===== src/rtl/switch_debounce.sv =====
// switch_debounce: two-flop synchronizer per switch bit followed by a
// per-nibble debouncer. A group's stable value is replaced only after the
// synchronized group value has held a new value for DEBOUNCE_CYCLES edges;
// changed[g] pulses for the one cycle in which stable[g] updates.
// Optional build macro SWITCH_CHANGE_COUNT_EN adds an 8-bit wrapping count
// of accepted group updates (change_count), lagging changed by one cycle.
module switch_debounce #(
    parameter  int WIDTH           = 16,
    parameter  int GROUP           = 4,
    parameter  int DEBOUNCE_CYCLES = 100000,
    localparam int NGROUPS         = WIDTH / GROUP
) (
    input  logic               clock,
    input  logic               reset,
    input  logic [WIDTH-1:0]   switch,
    output logic [WIDTH-1:0]   stable,
    output logic [NGROUPS-1:0] changed
`ifdef SWITCH_CHANGE_COUNT_EN
    ,
    output logic [7:0]         change_count
`endif
);

    localparam int            CW   = $clog2(DEBOUNCE_CYCLES) + 1;
    localparam logic [CW-1:0] LAST = CW'(DEBOUNCE_CYCLES - 1);

    logic [WIDTH-1:0]   sync1;
    logic [WIDTH-1:0]   sync2;
    logic [GROUP-1:0]   cand   [NGROUPS];
    logic [CW-1:0]      cnt    [NGROUPS];

    logic [GROUP-1:0]   cand_n [NGROUPS];
    logic [CW-1:0]      cnt_n  [NGROUPS];
    logic [WIDTH-1:0]   stable_n;
    logic [NGROUPS-1:0] changed_n;
    logic [GROUP-1:0]   s;

    // Two-stage synchronizer, no logic between the stages
    always_ff @(posedge clock or posedge reset) begin
        if (reset) begin
            sync1 <= '0;
            sync2 <= '0;
        end else begin
            sync1 <= switch;
            sync2 <= sync1;
        end
    end

    // Per-group candidate tracking and acceptance decision
    always_comb begin
        cand_n    = cand;
        cnt_n     = cnt;
        stable_n  = stable;
        changed_n = '0;
        s         = '0;
        for (int unsigned g = 0; g < NGROUPS; g++) begin
            s = sync2[g*GROUP +: GROUP];
            if (s == stable[g*GROUP +: GROUP]) begin
                cnt_n[g]  = '0;
                cand_n[g] = s;
            end else if (s != cand[g]) begin
                cand_n[g] = s;
                cnt_n[g]  = CW'(1);
            end else if (cnt[g] == LAST) begin
                stable_n[g*GROUP +: GROUP] = s;
                cnt_n[g]                   = '0;
                changed_n[g]               = 1'b1;
            end else begin
                cnt_n[g] = cnt[g] + 1'b1;
            end
        end
    end

    // Debouncer state and registered outputs
    always_ff @(posedge clock or posedge reset) begin
        if (reset) begin
            for (int unsigned g = 0; g < NGROUPS; g++) begin
                cand[g] <= '0;
                cnt[g]  <= '0;
            end
            stable  <= '0;
            changed <= '0;
        end else begin
            cand    <= cand_n;
            cnt     <= cnt_n;
            stable  <= stable_n;
            changed <= changed_n;
        end
    end

`ifdef SWITCH_CHANGE_COUNT_EN
    logic [7:0] inc;

    // Number of groups pulsing this cycle
    always_comb begin
        inc = '0;
        for (int unsigned g = 0; g < NGROUPS; g++) begin
            inc = inc + 8'(changed[g]);
        end
    end

    // Wrapping accumulation of accepted group updates
    always_ff @(posedge clock or posedge reset) begin
        if (reset) begin
            change_count <= '0;
        end else begin
            change_count <= change_count + inc;
        end
    end
`endif

endmodule

===== config.mk =====
export PLATFORM = ihp-sg13g2
export DESIGN_NAME = switch_debounce
export DESIGN_NICKNAME = d
export VERILOG_FILES = /design/src/rtl/switch_debounce.sv
export SDC_FILE = /design/constraint.sdc
export NUM_CORES = 1
export LEC_CHECK = 0
export ABC_AREA = 1
export BUFFER_PORTS_ARGS = -buffer_cell sg13g2_buf_2
export CORE_ASPECT_RATIO = 2
export CORE_MARGIN = 35
export CORE_UTILIZATION = 30
export DETAILED_ROUTE_END_ITERATION = 6
export GPL_TIMING_DRIVEN = 0
export HOLD_SLACK_MARGIN = 0.15
export PLACE_DENSITY = 0.56
export SKIP_CTS_REPAIR_TIMING = 1
export SLEW_MARGIN = 20
export SYNTH_ARGS = -nofsm -noshare
export SYNTH_HDL_FRONTEND = slang
export SYNTH_SLANG_ARGS = --single-unit

===== constraint.sdc =====
create_clock -name clock -period 7.5 [get_ports clock]
set_input_delay 1.875 -clock clock [delete_from_list [all_inputs] [get_ports clock]]
set_output_delay 1.875 -clock clock [all_outputs]
set_load 0.05 [all_outputs]

==> key figures, run 1 <==
Status
  • Outcome: complete, but fails checks
  • Failing checks: fanout limit

Worst setup path
  • CP bufs+invs: 6
  • Crit-path max FO: 8
  • Arrival time worst endpoint: 2860 ps
  • Crit-path slowest cell: buf_1
  • Slowest stage delay, CP: 270 ps
  • Critical Path Start Type: primary input
  • Critical path, cell by cell: buf_2 > inv_1 > buf_1 > buf_1 > buf_1 > buf_1
  • Most used cell along the critical path: buf_1
  • CP top delay family: buffers and inverters
  • Worst Path Required: 7680 ps
  • Crit Path Class: in -> async
  • Crit path capture type: async pin

STA
  • Slew Viols, Final: 0
  • RSZ-0062 raised after global routing: no
  • Setup violators final: 0
  • Max frequency: 0.373 GHz
  • Clk_skew: 8.84 ps
  • Max-fanout violation count: 1
  • Minimum hold slack: 191 ps
  • Slew HR: 88.6%
  • Worst-margin pin slew: 286 ps
  • TNS Setup: 0 ps
  • Final Hold Vio Count: 0
  • Fin crit period: 2680 ps
  • Final period util: 35.8%
  • Setup ws final: 4820 ps

Final layout
  • Area growth from synthesis to layout: 19.8%
  • Post-layout instance area: 12,700 µm²
  • Final core occ: 36.7%
  • Final net count: 699
  • Share of layout cells above drive strength 1: 15.6%
  • Diode count: 0
  • Final cell count without fillers: 691
  • Fill count: 2,158

Global routing
  • Grt ovf: 0
  • GR Util Metal3: 4.78%
  • Vias in the first global route: 4,187
  • Metal2 usage: 9.54%
  • Metal4 Resource Use GR: 0%
  • GRT busiest layer: Metal2
  • First-pass GRT wire length: 27,200 µm
  • Pin count of the biggest net entering global routing: 17
  • Antenna violations before repair: 0
  • GRT Util Overall: 3.45%

Synthesis
  • Simple-gate share of the synthesized area: 21.5%
  • XOR/XNOR share of the synthesized area: 4.51%
  • Main combinational cell family by area after synthesis: simple AND/OR/NAND/NOR gates
  • Complex-gate fraction of the synthesized area: 1.11%
  • Synth warn: 1
  • Post-synth top flop: dfrbpq_1
  • Syn nets: 584
  • Yosys top cell area share: 64.5%
  • Mux contribution to synthesized area: 2.73%
  • Cells after Synth: 566
  • Ranking of synthesized cells by area: dfrbpq_1 (65%), nor3_1 (5.7%), nor2_1 (5.6%)
  • Largest area contributor in the netlist: dfrbpq_1
  • Commonest cells in the netlist: dfrbpq_1 (140), inv_1 (83), nor2_1 (82), nor3_1 (67), nand2_1 (42)
  • Most common cell in the netlist: dfrbpq_1
  • Register area share after synthesis: 64.5%
  • Synth cell types: 20
  • Synth Area per Inst: 18.8 µm²
  • Seq cells post-synth: 140
  • Mapped cell area: 10,600 µm²

Floorplan
  • Initial core utilization: 30.6%
  • Tap cells: 0
  • Die footprint: 68,300 µm²
  • FP Rows: 69
  • Chip width: 203 µm
  • Die H: 336 µm
  • Core area: 34,700 µm²
  • Io pins: 38

Clocking
  • Sink count of the clock tree: 140
  • H-tree lvl count: 5
  • CTS Buf Count: 49
  • Clock Latency Late Sink: 370 ps
  • CTS max path bufs: 3
  • Root Buffer: buf_8
  • CTS tree: built
  • Register clock-pin slew on the reported worst setup and hold paths: 30 ps

Routing
  • Router iterations before antenna repair: 4
  • DRT Wirelength: 16,800 µm
  • 1st-iter DRT viols: 177
  • Routed Antenna Nets: 0
  • WL per Instance: 24.2 µm
  • Via count: 4,029
  • DRC: 0
  • DR vias/cell: 5.83

Placed design
  • Setup slack at placement: 4410 ps
  • Detailed Place HPWL: 12,500 µm
  • Gpl congestion: 0.496
  • I/O Buffers: 37
  • DP Area: 11,200 µm²
  • Placed cells: 630

Pwr
  • PnR Total Power: 1.96 mW
  • P_leak: 1450 nW
  • Power Density: 154 nW/µm²
  • Max IR drop VDD: 0.00312 V

Run
  • Max-Cap Viols: 0

Min path
  • Hold crit path type: reg -> reg
==> state kept, by name, indices dropped and copies added (netlist names) <==
| name | count |
|---|---|
| cand | 16 |
| stable | 16 |
| sync2 | 16 |
| sync1 | 16 |
| changed | 4 |
| cnt | 72 |
==> area by class of cell <==
class	instances	area (µm²)	area share, %
buffer	20	145	1.14
sequential	140	6860	53.9
timing repair buffer	64	532	4.18
clock buffer	49	1500	11.8
inverter	83	452	3.55
clock inverter	12	65.3	0.513
multi-input combinational	323	3170	24.9
==> power breakdown <==
| part | switching, mW | internal [mW] |
|---|---|---|
| logic | 0.0208 | 0.0127 |
| registers | 0.00628 | 1.02 |
| clock network | 0.264 | 0.636 |
==> logic make-up (layout without fill, tap and decap cells) <==
logic type / count (synthesis) / after routing
xor gates and xnor gates: 33 / 33
DFF: 140 / 140
and+or+nand+nor: 261 / 261
muxes: 16 / 16
buffers and inverters: 103 / 228
AOI/OAI and AO/OA: 13 / 13
==> worst paths after layout <==
check	start	endpoint	slack (ps)	depth (start not counted)
setup / recovery	reset	stable[5]	4820	6
hold / removal	sync1[13]	sync2[13]	190	0
setup reg to reg	cnt[36]	cnt[53]	5840	9
hold reg to reg	sync1[13]	sync2[13]	190	0
max in group clock	stable[13]	stable[13]	4880	1
min in group asynchronous	reset	cnt[64]	1950	3
==> metal layers <==
metal / share of wire [%] / wire [µm]
Metal5: 0.036 / 6
Metal4: 1.2 / 196
Metal2: 60 / 10000
Metal3: 39 / 6550
==> placed cells by master, fill, tap and decap left out <==
cell type / netlist / routed
and2_1: 4 / 4
nand4_1: 12 / 12
nor3_2: 12 / 12
buf_16: 0 / 16
nor4_1: 7 / 7
nand2_1: 42 / 42
a21oi_1: 9 / 9
nor2_1: 82 / 82
nor2b_1: 12 / 12
mux2_1: 16 / 16
o21ai_1: 4 / 4
nand2_2: 6 / 6
xnor2_1: 25 / 25
nor3_1: 67 / 67
dfrbpq_1: 140 / 140
buf_2: 0 / 37
nand3_1: 11 / 11
xor2_1: 8 / 8
inv_1: 83 / 95
nor2_2: 4 / 4
nand2b_1: 2 / 2
buf_1: 20 / 47
buf_8: 0 / 33
Note: power is estimated with default switching activity, not from simulation.
==> inputs of run 2 (changes only) <==
==> constraint.sdc (replaced) <==
create_clock -name clock -period 2.5 [get_ports clock]
set_input_delay 0.625 -clock clock [delete_from_list [all_inputs] [get_ports clock]]
set_output_delay 0.625 -clock clock [all_outputs]
set_load 0.05 [all_outputs]
==> run 2 against run 1 <==
Effect of this change:
- the run still ends with fanout limit unresolved
- worst hold slack worse by 0.71 ps
- worst setup slack worse by 4000 ps
- total power rose to 3.0 times the previous value
- critical endpoint is now cnt[53]
- largest power group unchanged
- highest routed layer is now Metal4
==> key figures, run 2 (same netlist as run 1, synthesis figures left out) <==
Routing
  • Routed Metal3 length: 6510 µm
  • DR vias/cell: 5.84
  • DRC: 0
  • DRT Wirelength: 17,000 µm
  • Metal4 Wirelength: 249 µm
  • WL per Instance: 24.5 µm
  • Router iterations before antenna repair: 4
  • Via count: 4,050
  • Routed Antenna Nets: 0
  • 1st-iter DRT viols: 156
  • Wl on Metal2: 10,200 µm

Floorplan
  • Core area: 34,700 µm²
  • Initial core utilization: 30.6%
  • Chip width: 203 µm
  • Io pins: 38
  • FP Rows: 69
  • Tap cells: 0
  • Die H: 336 µm
  • Die footprint: 68,300 µm²

Pwr
  • Power Density: 461 nW/µm²
  • Max IR drop VDD: 0.0267 V
  • P_leak: 1440 nW

Worst setup path
  • Crit-path max FO: 6
  • Crit-path slowest cell: nand4_1
  • Slowest stage delay, CP: 230 ps
  • Critical Path Start Type: register
  • Arrival time worst endpoint: 1910 ps
  • Crit Path Class: reg -> reg
  • Crit path capture type: register
  • Most used cell along the critical path: nor3_2
  • Critical path, cell by cell: nand2_2 > nor3_2 > nand4_1 > nor3_2 > nand4_1 > nor3_2 > and2_1 > nor2_1 > nor2_2
  • Worst Path Required: 2750 ps

Final layout
  • Final net count: 701
  • Diode count: 0
  • Area growth from synthesis to layout: 19.9%
  • Share of layout cells above drive strength 1: 15.7%
  • Max reg flops: 72
  • Final core occ: 36.7%
  • Most flops, register: cnt
  • Most frequent cells in the layout: dfrbpq_1 (140), inv_1 (94), nor2_1 (82), nor3_1 (67), buf_1 (49)
  • Most common cell after layout, fill and taps aside: dfrbpq_1
  • Fill count: 2,182

STA
  • Clk_skew: 6.28 ps
  • Slew Viols, Final: 0
  • TNS Setup: 0 ps
  • Fin crit period: 1670 ps
  • Final period util: 66.6%
  • Final Hold Vio Count: 0
  • Setup violators final: 0
  • Max frequency: 0.600 GHz
  • RSZ-0062 raised after global routing: no
  • Minimum hold slack: 190 ps
  • Worst-margin pin slew: 281 ps
  • Slew HR: 88.8%
  • Max-fanout violation count: 1

Global routing
  • GRT Util Overall: 3.49%
  • Vias in the first global route: 4,163
  • First-pass GRT wire length: 27,700 µm
  • Grt ovf: 0
  • Antenna violations before repair: 0
  • Pin count of the biggest net entering global routing: 17

Min path
  • Hold crit path type: reg -> reg

Status
  • Outcome: complete, but fails checks
  • Failing checks: fanout limit

Placed design
  • Detailed Place HPWL: 12,700 µm
  • Gpl congestion: 0.500
  • I/O Buffers: 37

Clocking
  • CTS Buf Count: 49
  • H-tree lvl count: 5
  • Clock Latency Late Sink: 370 ps
  • Sink count of the clock tree: 140
  • Register clock-pin slew on the reported worst setup and hold paths: 30 ps
  • CTS max path bufs: 3
  • Root Buffer: buf_8
  • CTS tree: built

Run
  • Max-Cap Viols: 0
## run 2: worst paths after layout
path / from / endpoint / slack [ps] / depth (start not counted)
worst min register to register: sync1[1] / sync2[1] / 190 / 0
worst max register to register: cnt[36] / cnt[53] / 830 / 9
worst min-delay path: sync1[1] / sync2[1] / 190 / 0
worst max-delay path: cnt[36] / cnt[53] / 830 / 9
max in group asynchronous: reset / cnt[53] / 1150 / 6
min in group asynchronous: reset / cnt[8] / 630 / 3
## run 2: critical path, delay by kind of cell, from the launching register on
| kind | cells | cell delay, ps |
|---|---|---|
| and+or+nand+nor | 9 | 1350 |
| DFF | 1 | 210 |
## run 2: layout make-up
cell class                      instances  area, µm²  area share (%)
Sequential cell                       140       6860            53.8
Multi-Input combinational cell        323       3170            24.9
Clock buffer                           49       1500            11.8
Timing Repair Buffer                   66        546            4.29
Inverter                               83        454            3.56
Buffer                                 20        145            1.14
Clock inverter                         12       65.3           0.513
## run 2: power by group
| part | total, mW | internal (mW) | switching, mW |
|---|---|---|---|
| clock | 2.71 | 1.91 | 0.798 |
| combinational | 0.101 | 0.0385 | 0.0621 |
| sequential | 3.07 | 3.05 | 0.0192 |
| total | 5.88 | 4.99 | 0.879 |
## run 2: routing by layer
metal	global-route usage, %	share of wire (%)
Metal2	9.73	60
Metal3	4.76	38
Metal4	0	1.5
Metal5	0	0
## run 2: per-stage QoR
step | area, µm² | power (mW) | std cells | setup slack (ps)
6_report | 12700 | 5.88 | 693 | 834
5_1_grt | 12700 | 6.05 | 693 | 646
4_1_cts | 12700 | 5.92 | 693 | 829
3_5_place_dp | 11200 | 3.19 | 632 | 733
3_3_place_gp | 11000 | 3.19 | 603 | -123
2_1_floorplan | 10600 | 3.15 | 566 | 446
